The PDK used here is IHP SG13G2 with a modified .lib file: the timing, capacitance and power values were changed, while the .lef, .gds and wire RC files are unchanged. All results below are for the modified .lib, and differ from what the original PDK gives.

## src/rtl/cache_pkg.sv

```systemverilog
// Shared definitions for the two-cache snoopy system: bus widths, request
// codes on the cache memory ports and the memory controller state encoding.
package cache_pkg;

    localparam int ADDRWIDTH    = 16;
    localparam int WORDWIDTH    = 16;
    localparam int IOSTATEWIDTH = 2;

    // Request code driven by a cache on memRW; code 3 is not a legal request
    typedef enum logic [IOSTATEWIDTH-1:0] {
        RD      = 2'd0,
        WT      = 2'd1,
        IDEL    = 2'd2,
        ILLEGAL = 2'd3
    } io_state_e;

    // Memory controller sequencing
    typedef enum logic [1:0] {
        IDLE   = 2'd0,
        ACCESS = 2'd1,
        RESP   = 2'd2
    } ctrl_state_e;

    // True when a port code asks for a memory access
    function automatic logic is_req(input logic [IOSTATEWIDTH-1:0] code);
        return (code == RD) || (code == WT);
    endfunction

endpackage

```

## src/rtl/mem_bus_ctrl_mem_array.sv

```systemverilog
// Single-port synchronous RAM with registered read. Contents are not reset;
// rdata only changes on a read so it can be sampled a cycle later.
module mem_array #(
    parameter int AW = 8,
    parameter int DW = 16
) (
    input  logic          clk,
    input  logic          we,
    input  logic          re,
    input  logic [AW-1:0] addr,
    input  logic [DW-1:0] wdata,
    output logic [DW-1:0] rdata
);

    logic [DW-1:0] mem [2**AW];
    logic [DW-1:0] rdata_q;

    // Write port and registered read port share one address
    always_ff @(posedge clk) begin
        if (we) mem[addr] <= wdata;
        if (re) rdata_q <= mem[addr];
    end

    assign rdata = rdata_q;

endmodule

```

## src/rtl/mem_bus_ctrl.sv

```systemverilog
// Memory side of the two-cache system: round-robin arbiter between the two
// cache memory ports, a fixed-latency access sequencer over mem_array, and
// per-port response registers with one-cycle done pulses.
module mem_bus_ctrl #(
    parameter int ADDRWIDTH = cache_pkg::ADDRWIDTH,
    parameter int WORDWIDTH = cache_pkg::WORDWIDTH,
    parameter int MEM_AW    = 8,
    parameter int MEM_LAT   = 2
) (
    input  logic                 clk,
    input  logic                 reset,
    input  logic [1:0]           memRW0,
    input  logic [1:0]           memRW1,
    input  logic [ADDRWIDTH-1:0] addrToMem0,
    input  logic [ADDRWIDTH-1:0] addrToMem1,
    input  logic [WORDWIDTH-1:0] dataToMem0,
    input  logic [WORDWIDTH-1:0] dataToMem1,
    output logic [ADDRWIDTH-1:0] addrFromMem0,
    output logic [ADDRWIDTH-1:0] addrFromMem1,
    output logic [WORDWIDTH-1:0] dataFromMem0,
    output logic [WORDWIDTH-1:0] dataFromMem1,
    output logic                 memReadEn0,
    output logic                 memReadEn1,
    output logic                 memWriteDone0,
    output logic                 memWriteDone1,
    output logic                 busy,
    output logic                 busErr
);
    import cache_pkg::*;

    localparam logic [3:0] CNT_INIT = 4'(MEM_LAT - 1);

    ctrl_state_e                      state_q, state_d;
    logic                             rr_q, rr_d;
    logic [3:0]                       cnt_q, cnt_d;
    logic                             gid_q, gid_d;
    logic                             op_wt_q, op_wt_d;
    logic [ADDRWIDTH-1:0]             faddr_q, faddr_d;
    logic [WORDWIDTH-1:0]             wdata_q, wdata_d;
    logic [1:0][ADDRWIDTH-1:0]        aout_q, aout_d;
    logic [1:0][WORDWIDTH-1:0]        dhold_q, dhold_d;
    logic [1:0]                       rd_en_q, rd_en_d;
    logic [1:0]                       wr_done_q, wr_done_d;
    logic                             busy_q, busy_d;
    logic                             err_q, err_d;

    logic                             req0, req1, sel;
    logic                             ram_we, ram_re;
    logic [WORDWIDTH-1:0]             ram_rdata;

    // Next-state: grant in IDLE, count down in ACCESS, deliver response in RESP
    always_comb begin
        state_d   = state_q;
        rr_d      = rr_q;
        cnt_d     = cnt_q;
        gid_d     = gid_q;
        op_wt_d   = op_wt_q;
        faddr_d   = faddr_q;
        wdata_d   = wdata_q;
        aout_d    = aout_q;
        dhold_d   = dhold_q;
        rd_en_d   = '0;
        wr_done_d = '0;
        busy_d    = busy_q;
        err_d     = err_q;
        ram_we    = 1'b0;
        ram_re    = 1'b0;
        req0      = is_req(memRW0);
        req1      = is_req(memRW1);
        sel       = 1'b0;
        case (state_q)
            IDLE: begin
                // An illegal code is flagged and otherwise behaves like IDEL
                if (memRW0 == ILLEGAL || memRW1 == ILLEGAL) err_d = 1'b1;
                if (req0 || req1) begin
                    sel     = (req0 && req1) ? rr_q : req1;
                    gid_d   = sel;
                    op_wt_d = sel ? (memRW1 == WT) : (memRW0 == WT);
                    faddr_d = sel ? addrToMem1 : addrToMem0;
                    wdata_d = sel ? dataToMem1 : dataToMem0;
                    cnt_d   = CNT_INIT;
                    busy_d  = 1'b1;
                    state_d = ACCESS;
                end
            end
            ACCESS: begin
                if (cnt_q == 4'd0) begin
                    // RAM is touched on the edge into RESP; pulses go high with it
                    ram_we = op_wt_q;
                    ram_re = ~op_wt_q;
                    if (op_wt_q) wr_done_d[gid_q] = 1'b1;
                    else         rd_en_d[gid_q]   = 1'b1;
                    aout_d[gid_q] = faddr_q;
                    state_d = RESP;
                end else begin
                    cnt_d = cnt_q - 4'd1;
                end
            end
            RESP: begin
                // Keep the read word for this port until its next read
                if (!op_wt_q) dhold_d[gid_q] = ram_rdata;
                rr_d    = ~gid_q;
                busy_d  = 1'b0;
                state_d = IDLE;
            end
            default: state_d = IDLE;
        endcase
    end

    // State and response registers; reset aborts any access in flight
    always_ff @(posedge clk or negedge reset) begin
        if (!reset) begin
            state_q   <= IDLE;
            rr_q      <= 1'b0;
            cnt_q     <= '0;
            gid_q     <= 1'b0;
            op_wt_q   <= 1'b0;
            faddr_q   <= '0;
            wdata_q   <= '0;
            aout_q    <= '0;
            dhold_q   <= '0;
            rd_en_q   <= '0;
            wr_done_q <= '0;
            busy_q    <= 1'b0;
            err_q     <= 1'b0;
        end else begin
            state_q   <= state_d;
            rr_q      <= rr_d;
            cnt_q     <= cnt_d;
            gid_q     <= gid_d;
            op_wt_q   <= op_wt_d;
            faddr_q   <= faddr_d;
            wdata_q   <= wdata_d;
            aout_q    <= aout_d;
            dhold_q   <= dhold_d;
            rd_en_q   <= rd_en_d;
            wr_done_q <= wr_done_d;
            busy_q    <= busy_d;
            err_q     <= err_d;
        end
    end

    mem_array #(
        .AW (MEM_AW),
        .DW (WORDWIDTH)
    ) u_mem (
        .clk   (clk),
        .we    (ram_we),
        .re    (ram_re),
        .addr  (faddr_q[MEM_AW-1:0]),
        .wdata (wdata_q),
        .rdata (ram_rdata)
    );

    // During the read pulse the fresh RAM word is shown; afterwards the held copy
    assign dataFromMem0  = rd_en_q[0] ? ram_rdata : dhold_q[0];
    assign dataFromMem1  = rd_en_q[1] ? ram_rdata : dhold_q[1];
    assign addrFromMem0  = aout_q[0];
    assign addrFromMem1  = aout_q[1];
    assign memReadEn0    = rd_en_q[0];
    assign memReadEn1    = rd_en_q[1];
    assign memWriteDone0 = wr_done_q[0];
    assign memWriteDone1 = wr_done_q[1];
    assign busy          = busy_q;
    assign busErr        = err_q;

endmodule
```

## config.mk

```make
export PLATFORM = ihp-sg13g2
export DESIGN_NAME = mem_bus_ctrl
export DESIGN_NICKNAME = d
export VERILOG_FILES = /design/src/rtl/cache_pkg.sv /design/src/rtl/mem_bus_ctrl_mem_array.sv /design/src/rtl/mem_bus_ctrl.sv
export SDC_FILE = /design/constraint.sdc
export NUM_CORES = 2
export LEC_CHECK = 0
export BUFFER_PORTS_ARGS = -buffer_cell sg13g2_buf_1
export CAP_MARGIN = 10
export CORE_MARGIN = 22
export CORE_UTILIZATION = 50
export CTS_CLUSTER_DIAMETER = 50
export DETAILED_ROUTE_END_ITERATION = 12
export LIB_FILES = /design/modified/sg13g2_stdcell_typ_1p20V_25C.lib
export PLACE_DENSITY = 0.68
export SETUP_SLACK_MARGIN = 0.05
export SLEW_MARGIN = 30
export SYNTH_ARGS = -nofsm -noshare
export SYNTH_HDL_FRONTEND = slang
export SYNTH_SLANG_ARGS = --single-unit
```

## constraint.sdc

```tcl
create_clock -name clk -period 2.44 [get_ports clk]
set_input_delay 0 -clock clk [delete_from_list [all_inputs] [get_ports clk]]
set_output_delay 0 -clock clk [all_outputs]
set_load 0.02 [all_outputs]
```

## ihp-sg13g2_excerpts/config.mk

```make
# Some lines of ihp-sg13g2/config.mk
# The design's config.mk overrides what is set with ?=.
export DONT_USE_CELLS += \
sg13g2_lgcp_1 \
sg13g2_sighold \
sg13g2_slgcp_1 \
sg13g2_dfrbp_2
export CORE_MARGIN ?= 17.5
export PLACE_DENSITY ?= 0.65
export MIN_ROUTING_LAYER    ?= Metal2
export MAX_ROUTING_LAYER    ?= Metal5
```

## ihp-sg13g2_excerpts/tech.lef

```lef
# Some lines of ihp-sg13g2/lef/sg13g2_tech.lef
LAYER Metal2
  TYPE ROUTING ;
  DIRECTION VERTICAL ;
  PITCH 0.48 ;
  WIDTH 0.20 ;
END Metal2
LAYER Metal3
  TYPE ROUTING ;
  DIRECTION HORIZONTAL ;
  PITCH 0.42 ;
  WIDTH 0.20 ;
END Metal3
LAYER Metal4
  TYPE ROUTING ;
  DIRECTION VERTICAL ;
  PITCH 0.48 ;
  WIDTH 0.20 ;
END Metal4
LAYER Metal5
  TYPE ROUTING ;
  DIRECTION HORIZONTAL ;
  PITCH 0.42 ;
  WIDTH 0.20 ;
END Metal5
# Some lines of ihp-sg13g2/lef/sg13g2_stdcell.lef
SITE CoreSite
  CLASS CORE ;
  SIZE 0.48 BY 3.78 ;
END CoreSite
```

## ihp-sg13g2_excerpts/setRC.tcl

```tcl
# Some lines of ihp-sg13g2/setRC.tcl
# kohm/um and pF/um, for estimates until the routed wires are extracted.
set_layer_rc -layer Metal2 -resistance 2.53519E-03 -capacitance 1.69121E-04
set_layer_rc -layer Metal3 -resistance 1.54329E-03 -capacitance 1.82832E-04
set_layer_rc -layer Metal4 -resistance 6.31424E-04 -capacitance 1.66454E-04
set_layer_rc -layer Metal5 -resistance 6.84051E-04 -capacitance 8.57431E-05
set_wire_rc -signal -resistance 2.07259E-03 -capacitance 1.73072E-04
set_wire_rc -clock -resistance 2.48603E-03 -capacitance 1.44812E-04
```

## ihp-sg13g2_excerpts/modified/cells.lib

```liberty
/* modified .lib (not the original values) */
/* An excerpt, not the whole library; the values are the modified ones that the flow read. Cells:
   for some kinds of gate, the type with the most instances after synthesis. It also covers part of
   the worst setup path after layout. Delay tables are given for some arcs of that path, cut to the
   rows and columns near its slews and loads. Of an arc's conditions, only those that set its delay
   on the path are kept. Further tables are examples, with their first few index points only.
   Everything else is left out. */
/* /design/modified/sg13g2_stdcell_typ_1p20V_25C.lib (modified) */
library (sg13g2_stdcell_typ_1p20V_25C) {
  delay_model : table_lookup;
  capacitive_load_unit (1,pf);
  leakage_power_unit : "1pW";
  time_unit : "1ns";
  voltage_unit : "1V";
  nom_voltage : 1.2;
  power_lut_template (POWER_7x7ds1) {
    variable_1 : input_transition_time;
    variable_2 : total_output_net_capacitance;
  }
  lu_table_template (TIMING_DELAY_7x7ds1) {
    variable_1 : input_net_transition;
    variable_2 : total_output_net_capacitance;
  }
  power_lut_template (passive_POWER_7x1ds1) {
    variable_1 : input_transition_time;
  }
  cell (sg13g2_a221oi_1) {
    area : 14.5152;
    pin (Y) {
      direction : "output";
      function : "!((A1*A2)+(B1*B2)+C1)";
      timing () {
        related_pin : "A2";
        timing_sense : negative_unate;
        timing_type : combinational;
        when : "(A1 * B1 * !B2 * !C1)";
        cell_rise (TIMING_DELAY_7x7ds1) {
          index_1 ("0.0186, 0.0966");
          index_2 ("0.0648, 0.108");
          values ( \
            "0.620751, 0.965747", \
            "0.650119, 0.995276" \
          );
        }
      }
    }
    pin (A1) {
      direction : "input";
      capacitance : 0.00222491;
    }
    pin (A2) {
      direction : "input";
      capacitance : 0.00225185;
    }
    pin (B1) {
      direction : "input";
      capacitance : 0.0021934;
    }
    pin (B2) {
      direction : "input";
      capacitance : 0.00226544;
    }
    pin (C1) {
      direction : "input";
      capacitance : 0.00214193;
    }
  }
  cell (sg13g2_a22oi_1) {
    area : 10.8486;
    cell_leakage_power : 144.42;
    pin (Y) {
      direction : "output";
      function : "!((A1*A2)+(B1*B2))";
    }
    pin (A1) {
      direction : "input";
      capacitance : 0.00232771;
    }
    pin (A2) {
      direction : "input";
      capacitance : 0.00232177;
    }
    pin (B1) {
      direction : "input";
      capacitance : 0.0022784;
    }
    pin (B2) {
      direction : "input";
      capacitance : 0.00226154;
    }
  }
  cell (sg13g2_and2_1) {
    area : 9.072;
    cell_leakage_power : 218.8;
    pin (X) {
      direction : "output";
      function : "(A*B)";
      timing () {
        related_pin : "A";
        timing_sense : positive_unate;
        timing_type : combinational;
        cell_rise (TIMING_DELAY_7x7ds1) {
          index_1 ("0.0186, 0.0966, 0.174");
          index_2 ("0.001, 0.0234");
          values ( \
            "0.0941424, 0.191816", \
            "0.139852, 0.238908", \
            "0.169848, 0.270077" \
          );
        }
      }
    }
    pin (A) {
      direction : "input";
      capacitance : 0.00213575;
    }
    pin (B) {
      direction : "input";
      capacitance : 0.00213034;
    }
  }
  cell (sg13g2_buf_1) {
    area : 7.2576;
    cell_leakage_power : 102.595;
    pin (X) {
      direction : "output";
      function : "A";
      internal_power () {
        related_pin : "A";
        rise_power (POWER_7x7ds1) {
          index_1 ("0.0186, 0.0966, 0.174");
          index_2 ("0.001, 0.0234, 0.039");
          values ( \
            "0.00388581, 0.00416461, 0.00415745", \
            "0.00370127, 0.00392979, 0.00398202", \
            "0.00372711, 0.00389475, 0.00390061" \
          );
        }
      }
    }
    pin (A) {
      direction : "input";
      capacitance : 0.00174281;
    }
  }
  cell (sg13g2_buf_2) {
    area : 9.072;
    pin (X) {
      direction : "output";
      function : "A";
      timing () {
        related_pin : "A";
        timing_sense : positive_unate;
        timing_type : combinational;
        cell_rise (TIMING_DELAY_7x7ds1) {
          index_1 ("0.0186, 0.0966, 0.174, 0.3294, 0.6408, 1.263, 2.5074");
          index_2 ("0.001, 0.0468");
          values ( \
            "0.0493401, 0.111058", \
            "0.0822874, 0.144956", \
            "0.103605, 0.167578", \
            "0.134457, 0.202151", \
            "0.176825, 0.253219", \
            "0.234159, 0.324247", \
            "0.312157, 0.422761" \
          );
        }
      }
    }
    pin (A) {
      direction : "input";
      capacitance : 0.00201683;
    }
  }
  cell (sg13g2_dfrbpq_1) {
    area : 48.9888;
    cell_leakage_power : 469.675;
    pin (Q) {
      direction : "output";
      function : "IQ";
      timing () {
        related_pin : "CLK";
        timing_sense : non_unate;
        timing_type : rising_edge;
        cell_rise (TIMING_DELAY_7x7ds1) {
          index_1 ("0.0186, 0.0966, 0.174");
          index_2 ("0.001, 0.0234");
          values ( \
            "0.198516, 0.281376", \
            "0.246231, 0.329822", \
            "0.278831, 0.362268" \
          );
        }
      }
    }
    pin (CLK) {
      direction : "input";
      capacitance : 0.0026312;
      internal_power () {
        rise_power (passive_POWER_7x1ds1) {
          index_1 ("0.0186, 0.0966, 0.174");
          values ( \
            "0.0086165, 0.00831519, 0.00833578" \
          );
        }
      }
    }
    pin (D) {
      direction : "input";
      capacitance : 0.00134864;
    }
    pin (RESET_B) {
      direction : "input";
      capacitance : 0.00483233;
    }
    ff (IQ,IQN) {
      clear : "RESET_B'";
      clocked_on : "CLK";
      next_state : "D";
    }
  }
  cell (sg13g2_inv_1) {
    area : 5.4432;
    cell_leakage_power : 100.805;
    pin (Y) {
      direction : "output";
      function : "!(A)";
      timing () {
        related_pin : "A";
        timing_sense : negative_unate;
        timing_type : combinational;
        cell_rise (TIMING_DELAY_7x7ds1) {
          index_1 ("0.0186, 0.0966");
          index_2 ("0.001, 0.0234, 0.039");
          values ( \
            "0.0213873, 0.0882928, 0.133262", \
            "0.0414267, 0.132474, 0.179236" \
          );
        }
      }
    }
    pin (A) {
      direction : "input";
      capacitance : 0.00321154;
    }
  }
  cell (sg13g2_mux2_1) {
    area : 18.144;
    cell_leakage_power : 224.168;
    pin (X) {
      direction : "output";
      function : "(!S*A0)+(S*A1)";
      timing () {
        related_pin : "A0";
        timing_sense : positive_unate;
        timing_type : combinational;
        cell_rise (TIMING_DELAY_7x7ds1) {
          index_1 ("0.0186, 0.0966");
          index_2 ("0.001, 0.0234");
          values ( \
            "0.0793178, 0.150218", \
            "0.114972, 0.186207" \
          );
        }
      }
      internal_power () {
        related_pin : "S";
        rise_power (POWER_7x7ds1) {
          index_1 ("0.0186, 0.0966, 0.174");
          index_2 ("0.001, 0.0234, 0.039");
          values ( \
            "0.0058999, 0.00614729, 0.00616517", \
            "0.00584053, 0.00607537, 0.00611333", \
            "0.00582025, 0.00600907, 0.00604911" \
          );
        }
      }
    }
    pin (A0) {
      direction : "input";
      capacitance : 0.00286397;
    }
    pin (A1) {
      direction : "input";
      capacitance : 0.00297115;
    }
    pin (S) {
      direction : "input";
      capacitance : 0.00520182;
    }
  }
  cell (sg13g2_nand2_1) {
    area : 7.2576;
    cell_leakage_power : 93.4324;
    pin (Y) {
      direction : "output";
      function : "!(A*B)";
    }
    pin (A) {
      direction : "input";
      capacitance : 0.00317452;
    }
    pin (B) {
      direction : "input";
      capacitance : 0.00327593;
    }
  }
  cell (sg13g2_nand2b_2) {
    area : 14.5152;
    pin (Y) {
      direction : "output";
      function : "!(!A_N*B)";
      timing () {
        related_pin : "A_N";
        timing_sense : positive_unate;
        timing_type : combinational;
        cell_rise (TIMING_DELAY_7x7ds1) {
          index_1 ("0.0186, 0.0966, 0.174");
          index_2 ("0.001, 0.0468, 0.078");
          values ( \
            "0.0543203, 0.108984, 0.143815", \
            "0.0858512, 0.141018, 0.175866", \
            "0.107154, 0.163226, 0.197941" \
          );
        }
      }
    }
    pin (A_N) {
      direction : "input";
      capacitance : 0.00241965;
    }
    pin (B) {
      direction : "input";
      capacitance : 0.00617723;
    }
  }
  cell (sg13g2_nor2_2) {
    area : 10.8864;
    cell_leakage_power : 126.054;
    pin (Y) {
      direction : "output";
      function : "!(A+B)";
    }
    pin (A) {
      direction : "input";
      capacitance : 0.00470069;
    }
    pin (B) {
      direction : "input";
      capacitance : 0.0045395;
    }
  }
  cell (sg13g2_nor4_2) {
    area : 21.7728;
    pin (Y) {
      direction : "output";
      function : "!(A+B+C+D)";
      timing () {
        related_pin : "D";
        timing_sense : negative_unate;
        timing_type : combinational;
        cell_rise (TIMING_DELAY_7x7ds1) {
          index_1 ("0.0186, 0.0966, 0.174");
          index_2 ("0.001, 0.0468");
          values ( \
            "0.0734738, 0.401099", \
            "0.102114, 0.431327", \
            "0.123204, 0.463546" \
          );
        }
      }
    }
    pin (A) {
      direction : "input";
      capacitance : 0.00466469;
    }
    pin (B) {
      direction : "input";
      capacitance : 0.0046309;
    }
    pin (C) {
      direction : "input";
      capacitance : 0.00459437;
    }
    pin (D) {
      direction : "input";
      capacitance : 0.00448252;
    }
  }
  cell (sg13g2_o21ai_1) {
    area : 9.072;
    cell_leakage_power : 122.841;
    pin (Y) {
      direction : "output";
      function : "!((A1+A2)*B1)";
      timing () {
        related_pin : "A1";
        timing_sense : negative_unate;
        timing_type : combinational;
        cell_rise (TIMING_DELAY_7x7ds1) {
          index_1 ("0.0186, 0.0966");
          index_2 ("0.001, 0.0234");
          values ( \
            "0.0568153, 0.190083", \
            "0.0810461, 0.217627" \
          );
        }
      }
    }
    pin (A1) {
      direction : "input";
      capacitance : 0.00384357;
    }
    pin (A2) {
      direction : "input";
      capacitance : 0.00380828;
    }
    pin (B1) {
      direction : "input";
      capacitance : 0.00365898;
    }
  }
  cell (sg13g2_or2_1) {
    area : 9.072;
    cell_leakage_power : 93.0649;
    pin (X) {
      direction : "output";
      function : "(A+B)";
      timing () {
        related_pin : "A";
        timing_sense : positive_unate;
        timing_type : combinational;
        cell_rise (TIMING_DELAY_7x7ds1) {
          index_1 ("0.0186, 0.0966, 0.174");
          index_2 ("0.001, 0.0234, 0.039");
          values ( \
            "0.0597487, 0.129681, 0.17572", \
            "0.0991422, 0.16963, 0.215725", \
            "0.124547, 0.195956, 0.242008" \
          );
        }
      }
    }
    pin (A) {
      direction : "input";
      capacitance : 0.00239469;
    }
    pin (B) {
      direction : "input";
      capacitance : 0.00222821;
    }
  }
  cell (sg13g2_tiehi) {
    area : 7.2576;
    cell_leakage_power : 79.5506;
    pin (L_HI) {
      direction : "output";
      function : "1";
    }
  }
}
```

# results with the modified .lib
Word-level counts from Yosys, hierarchy flattened
Memories as Yosys holds them, arrays and structs flattened. A register that Yosys moved wholly into a read port is not among the register bits.
Index checks and enable logic that the tools add are counted.
{"block": "op_classes", "div_mod_pow": 0, "n_eq_ne": 9, "n_mul": 0, "shifts": 0, "n_mux": 32, "n_reduce_logical": 19, "magnitude_cmp": 2, "add_sub_neg": 1, "bitwise_logic": 2}
{"cell": "$mux 16", "n": 5}
{"cell": "$bwmux 32", "n": 2}
{"cell": "$demux 16 s1", "n": 1}
{"cell": "$mux 2", "n": 8}
{"cell": "$reduce_and 2->1", "n": 6}
{"cell": "$mux 1", "n": 10}
{"cell": "$mux 4", "n": 2}
{"cell": "$pmux 4 s2", "n": 1}
{"cell": "$eq 2x1->1 const B", "n": 3}
{"cell": "$eq 2x2->1 const B", "n": 3}
{"cell": "$logic_not 2->1", "n": 3}
{"cell": "$ne 2x2->1 const B", "n": 3}
{"cell": "$logic_not 4->1", "n": 1}
{"cell": "$logic_or 1x1->1", "n": 4}
{"cell": "$pmux 2 s2", "n": 1}
{"cell": "$reduce_bool 2->1", "n": 2}
{"cell": "$sub 4x1->4 const B", "n": 1}
{"cell": "$reduce_and 3->1", "n": 1}
{"cell": "$logic_and 1x1->1", "n": 2}
{"cell": "$lt 1x2->1 const B", "n": 1}
{"cell": "$not 1->1", "n": 2}
{"cell": "$pmux 1 s2", "n": 1}
{"cell": "$demux 1 s1", "n": 1}
{"cell": "$ge 1x1->1 const B", "n": 1}
{"block": "totals", "romBits": 0, "reg_bits": 111, "input_bits": 70, "mem_count": 1, "latchBits": 0, "ramBits": 4096, "out_inout_bits": 70, "word_cells": 81}
{"memory": "u_mem.mem", "depth": 256, "width": 16, "read_ports": 1, "rd_clocked_by_memory_dff": 1, "wr": 1, "line_no": "mem_bus_ctrl_mem_array.sv:15", "text": "logic [DW-1:0] mem [2**AW];"}

Depth between registers and ports, before layout
{"block": "depth", "ltp_word": 7, "mapped_depth": 15, "depth_no_buf": 7}

Modules after synthesis
From an unflattened synthesis, not the netlist that was laid out.
{"block": "hier_totals", "hier_cells": 12606, "hier_area_um2": 359712.6}
{"mod": "mem_array", "cells_each": 12183, "area_each_um2": 350631.0, "instances": 1, "seq_area_each_um2": 201441.9}
{"mod": "mem_bus_ctrl", "cells_each": 423, "area_each_um2": 9081.6, "instances": 1, "seq_area_each_um2": 5437.8}

Least setup slack after synthesis
No wires, ideal clock.
{"block": "synth_timing", "kind": "register -> register", "start": "reg cnt_q[0]", "end": "mem u_mem.mem[179][10]", "slack_ns": 0.824, "path_buffers": 9, "period_less_slack_ns": 1.616, "t_required_ns": 2.285, "setup_ns": 0.155, "path_stages_with_launch": 16, "arrival_ns": 1.461, "cell_sequence": "dfrbpq_1 -> buf_16 -> or2_1 -> buf_4 -> nor3_2 -> buf_8 -> and2_2 -> buf_8 -> buf_16 -> nand2_2 -> buf_8 -> buf_16 -> nor2_2 -> buf_8 -> buf_16 -> mux2_1"}
{"block": "synth_between", "elab_chain_len": 5}
{"item": "start, declared", "line_no": "mem_bus_ctrl.sv:35", "text": "logic [3:0] cnt_q, cnt_d;"}
{"item": "start signal, assigned", "line_no": "mem_bus_ctrl.sv:129", "text": "cnt_q <= cnt_d;"}
{"item": "$logic_not 4->1", "line_no": "mem_bus_ctrl.sv:87", "text": "if (cnt_q == 4'd0) begin"}
{"item": "$mux 1", "line_no": "mem_bus_ctrl.sv:87"}
{"item": "$mux 1", "line_no": "mem_bus_ctrl.sv:71", "text": "case (state_q)"}
{"item": "$mux 1", "line_no": "mem_bus_ctrl_mem_array.sv:20", "text": "if (we) mem[addr] <= wdata;"}
{"item": "$mux 1 (implied by the code)", "line_no": "mem_bus_ctrl_mem_array.sv:20"}
{"item": "end, declared", "line_no": "mem_bus_ctrl_mem_array.sv:15"}
Every way passes these cells.

The excerpt's cells in the synthesized netlist
{"cell": "mux2_1", "n": 4255, "area_um2": 77202.7}
{"cell": "dfrbpq_1", "n": 4223, "area_um2": 206879.7}
{"cell": "buf_1", "n": 580, "area_um2": 4209.4}
{"cell": "a22oi_1", "n": 272, "area_um2": 2950.8}
{"cell": "o21ai_1", "n": 238, "area_um2": 2159.1}
{"cell": "nor2_2", "n": 231, "area_um2": 2514.8}
{"cell": "nand2_1", "n": 181, "area_um2": 1313.6}
{"cell": "buf_2", "n": 122, "area_um2": 1106.8}
{"cell": "or2_1", "n": 61, "area_um2": 553.4}
{"cell": "a221oi_1", "n": 54, "area_um2": 783.8}
{"cell": "and2_1", "n": 54, "area_um2": 489.9}
{"cell": "inv_1", "n": 21, "area_um2": 114.3}
{"cell": "nor4_2", "n": 3, "area_um2": 65.3}
{"cell": "tiehi", "n": 1, "area_um2": 7.3}
{"cell": "other types (25)", "n": 2723, "area_um2": 67668.0}
{"cell": "total", "n": 13019, "area_um2": 368019.0}

Slew, load and delay along the final worst setup path
With extracted wires. A load is pins plus wire; the timer also models wire resistance, so a delay can differ from the table's value at that load.
{"block": "layout_path_start", "kind": "register -> register", "launch_clk_at_ns": 0.4692}
{"cell": "dfrbpq_1", "arc": "CLK->Q", "edges": "rise->rise", "wire_delay_in_ns": 0.0000, "input_slew_ns": 0.0217, "fanout": 2, "load_cap_pF": 0.0069, "cell_delay_ns": 0.2222}
{"cell": "buf_2", "arc": "A->X", "edges": "rise->rise", "wire_delay_in_ns": 0.0000, "input_slew_ns": 0.0487, "fanout": 6, "load_cap_pF": 0.0460, "cell_delay_ns": 0.1223}
{"cell": "buf_2", "arc": "A->X", "edges": "rise->rise", "wire_delay_in_ns": 0.0014, "input_slew_ns": 0.0898, "fanout": 7, "load_cap_pF": 0.0444, "cell_delay_ns": 0.1382}
{"cell": "buf_2", "arc": "A->X", "edges": "rise->rise", "wire_delay_in_ns": 0.0010, "input_slew_ns": 0.0876, "fanout": 5, "load_cap_pF": 0.0336, "cell_delay_ns": 0.1227}
{"cell": "buf_2", "arc": "A->X", "edges": "rise->rise", "wire_delay_in_ns": 0.0001, "input_slew_ns": 0.0691, "fanout": 7, "load_cap_pF": 0.0390, "cell_delay_ns": 0.1221}
{"cell": "nand2b_2", "arc": "A_N->Y", "edges": "rise->rise", "wire_delay_in_ns": 0.0007, "input_slew_ns": 0.0782, "fanout": 3, "load_cap_pF": 0.0528, "cell_delay_ns": 0.1396}
{"cell": "buf_2", "arc": "A->X", "edges": "rise->rise", "wire_delay_in_ns": 0.0015, "input_slew_ns": 0.0955, "fanout": 2, "load_cap_pF": 0.0374, "cell_delay_ns": 0.1308}
{"cell": "nor2_1", "arc": "A->Y", "edges": "rise->fall", "wire_delay_in_ns": 0.0017, "input_slew_ns": 0.0760, "fanout": 2, "load_cap_pF": 0.0113, "cell_delay_ns": 0.0886}
{"cell": "a221oi_1", "arc": "A2->Y", "edges": "fall->rise", "wire_delay_in_ns": 0.0002, "input_slew_ns": 0.0749, "fanout": 1, "load_cap_pF": 0.0669, "cell_delay_ns": 0.6567}
{"cell": "buf_2", "arc": "A->X", "edges": "rise->rise", "wire_delay_in_ns": 0.0047, "input_slew_ns": 0.7947, "fanout": 1, "load_cap_pF": 0.0064, "cell_delay_ns": 0.2003}
{"cell": "nand4_1", "arc": "D->Y", "edges": "rise->fall", "wire_delay_in_ns": 0.0001, "input_slew_ns": 0.0476, "fanout": 1, "load_cap_pF": 0.0044, "cell_delay_ns": 0.0960}
{"cell": "buf_2", "arc": "A->X", "edges": "fall->fall", "wire_delay_in_ns": 0.0000, "input_slew_ns": 0.0815, "fanout": 1, "load_cap_pF": 0.0055, "cell_delay_ns": 0.0848}
{"cell": "nor4_2", "arc": "D->Y", "edges": "fall->rise", "wire_delay_in_ns": 0.0000, "input_slew_ns": 0.0211, "fanout": 1, "load_cap_pF": 0.0045, "cell_delay_ns": 0.0995}
{"cell": "buf_1", "arc": "A->X", "edges": "rise->rise", "wire_delay_in_ns": 0.0000, "input_slew_ns": 0.1233, "fanout": 1, "load_cap_pF": 0.0048, "cell_delay_ns": 0.0893}
{"cell": "a22oi_1", "arc": "B1->Y", "edges": "rise->fall", "wire_delay_in_ns": 0.0000, "input_slew_ns": 0.0289, "fanout": 1, "load_cap_pF": 0.0020, "cell_delay_ns": 0.0428}
{"block": "layout_capture", "arrival_ns": 2.8368, "t_required_ns": 2.7485, "slack_ns": -0.0883}

# results with the modified .lib
==> reports/results.ini <==
[logic_synthesis]
ys_top_cells_by_area = dfrbpq_1, mux2_1, mux4_1
synth_top_area_frac = 0.562
synth_seq_area_share = 0.562
synth.distinct_cells = 39
ys.warnings.count = 1
ys_ff_latch = 4223
avgSynthCellArea_sq_um = 28.3
syn-instance-count = 13000
syn_area_sq_um = 368000
yosys.area.top_type = dfrbpq_1

[clock_tree]
cts_sinks = 4223
path_clk_slew_ns = 0.02
clock_path_buffers = 5
root_buffer = buf_16
clock_latency_ns = 0.48
numCtsBuffers = 825
cts_tree = built
cts_htree_levels = 7

[worst_setup_path]
cp_top_family = buffers and inverters
crit_buf_inv = 8
crit_required_ns = 2.75
worstReg2RegEnd = u_mem.rdata[3]
cpMostUsedCell = buf_2
crit_path_start_kind = register
arrival_ns = 2.84
path_cells = buf_2, buf_2, buf_2, buf_2, nand2b_2, buf_2, nor2_1, a221oi_1, buf_2, nand4_1, buf_2, nor4_2, buf_1, a22oi_1
critical_path.max_stage_delay_ns = 0.66
crit_fanout = 7
cp_slowest_cell = a221oi_1
r2r_start = faddr_q[3]
setup.worst_path.class = register to register
ff2ff_setup_slack_ns = -0.09
critPathCaptureType = register
reg2reg_depth = 14

[outcome]
violations = fanout limit, setup timing
outcome = complete, but fails checks

[final_layout]
drive_gt1_frac = 0.166
layout.nets = 20300
final_common_cell = mux2_1
fin_util = 0.612
mostFrequentLayoutCells = mux2_1, dfrbpq_1, tiehi
design_area_sq_um = 449000
area_growth_pct = 21.9

[detailed_routing]
firstDrtPassIters = 8
viasPerCell = 6.34
wl_mm = 954
drc = 0
drt_iter0_markers = 10300
final_antenna_net_count = 0
vias = 130000
avgRoutedWirePerCell_microns = 46.4

[hold_path]
hp-start = memRW1[1]
worstHoldEndpoint = faddr_q[0]
hold_depth = 5
hold_path_class = input port to register

[timing]
hold_viol = 0
period_share = 1.04
period_needed_ns = 2.53
skew_ns = 0.0218
report.final.slew_viol_count = 0
setup_viol = 1
drv_fanout = 9
holdWs_ns = 0.257
worstMarginPinSlew_ns = 0.907
max_freq_mhz = 396
rsz0062_at_grt = yes
slew_headroom = 0.638
setup_ws_ns = -0.0883

[floorplan]
core_sq_um = 733000
initial_utilization = 0.502
die_w_microns = 902
fp.dieH_microns = 902
fp.dieArea_sq_um = 813000
ioPinCount = 140
placementRows = 226
tapCellCount = 0

[global_routing]
grt_max_degree = 17
overflow = 0
antenna_found_initial = 26
grt_usage = 0.146
grt_busiest_layer = Metal2
grt.metal4_usage = 0.0146
grt_pass1_wl_mm = 1290
metal3_usage = 0.245
grtUsagemetal2 = 0.326
grt_pass1_vias = 135000

[placed_design]
hpwlAfterDp_mm = 756
placed_area_sq_um = 400000
place.port_buffers = 139
gp_congestion = 0.604

[power]
switchingPower_mw = 54.4
pwr-share-seq = 0.423
powerDensity_nw_per_um2 = 413
leakage_nw = 26600
p_int_mw = 131
pwr-share-clk = 0.322
ir_drop_v = 0.0149
fin_total_pwr_mw = 185
swShare = 0.293
combinationalPowerShare = 0.255

[job]
max_cap_viol_count = 0

==> power by group through the flow <==
stage / Combinational, mW / Sequential (mW) / Clock (mW)
global placement: 44.5 / 78.8 / 0
global route: 49.5 / 78.5 / 62.1
detailed placement: 44.6 / 78.8 / 0
finish: 47.3 / 78.3 / 59.7
CTS: 46.0 / 78.3 / 59.3
floorplan: 27.0 / 77.7 / 0
==> cells by family after synthesis <==
group,after synthesis,share of synthesized area
compound gates,706,0.0197
buf+inv,1656,0.0753
flops,4223,0.562
mux,5245,0.312
other cells,1,0.0000197
simple gates,1188,0.0305
==> registers in the layout, summed over array words and instances (netlist names) <==
| register | cells |
|---|---|
| u_mem.mem | 4096 |
| dhold_q | 32 |
| addrFromMem0 | 16 |
| addrFromMem1 | 16 |
| faddr_q | 16 |
| u_mem.rdata | 16 |
| wdata_q | 16 |
| cnt_q | 4 |
| rd_en_q | 2 |
| state_q | 2 |
| wr_done_q | 2 |
| busErr | 1 |
| busy | 1 |
| gid_q | 1 |
| op_wt_q | 1 |
| rr_q | 1 |
==> routing by layer <==
layer / vias to the layer above / routed length (microns)
Metal1: 62800 / -
Metal4: 370 / 58300
Metal5: - / 11900
Metal3: 4721 / 436000
Metal2: 62600 / 447000
==> Yosys cell counts <==
cell type	number
nor4_2	3
and4_1	10
and3_2	1
nor4_1	48
nand2b_1	137
tiehi	1
buf_16	123
inv_8	1
mux2_1	4255
buf_8	547
mux4_1	990
nor3_1	43
buf_4	261
nor3_2	14
buf_2	122
o21ai_1	238
nor2_2	231
nand4_1	45
nor2_1	132
inv_4	1
a221oi_1	54
and2_1	54
a22oi_1	272
and2_2	1
nand3b_1	11
or3_1	6
or4_1	15
nand2_2	16
a21oi_1	120
a21o_1	22
and3_1	12
nand3_1	147
nand2_1	181
dfrbpq_1	4223
buf_1	580
or2_1	61
inv_1	21
nor2b_2	1
nor2b_1	19
==> final cells by class <==
class,count,area (sq um)
diodes,34,185
clock buffers,1030,42000
clock inverters,144,1190
fillers,33400,284000
inverters,23,161
multi-input cells,7139,134000
flip-flops and latches,4223,207000
tie cells,4112,29800
repair buffers,3862,34500
==> timing repair <==
item / CTS / global route
setup buffers: 30 / 25
pin swaps: 53 / 62
hold buffers: 134 / 0
endpoints found under the setup margin: 2521 / 529
resized for setup: 329 / 200
endpoints found under the hold margin: 50 / 0
==> worst max-delay path by stage <==
stage / endpoint / start / depth (start not counted) / slack, ns
2_1_floorplan: u_mem.mem[179][10] / cnt_q[0] / 15 / 0.82
3_3_place_gp: u_mem.rdata[15] / faddr_q[0] / 12 / -0.73
3_5_place_dp: u_mem.rdata[15] / faddr_q[0] / 12 / -0.75
4_1_cts: u_mem.rdata[15] / faddr_q[1] / 14 / -0.02
5_1_grt: u_mem.rdata[4] / faddr_q[1] / 13 / -0.05
6_report: u_mem.rdata[3] / faddr_q[3] / 14 / -0.09
==> stage by stage <==
stage | setup TNS, ns | setup WS (ns) | std cells
2_1_floorplan | 0 | 0.824 | 17100
3_3_place_gp | -97.71 | -0.729 | 19200
3_5_place_dp | -127.22 | -0.745 | 19200
4_1_cts | -0.0208 | -0.0208 | 20500
5_1_grt | -0.182 | -0.0546 | 20500
6_report | -0.0883 | -0.0883 | 20600
==> worst min-delay path, cell delays in order <==
cell and delay [ns]:
buf_1 0.10, nand2_1 0.07, nand2_1 0.23, nand2_1 0.09
o21ai_1 0.12
(Power assumes the default switching activity.)
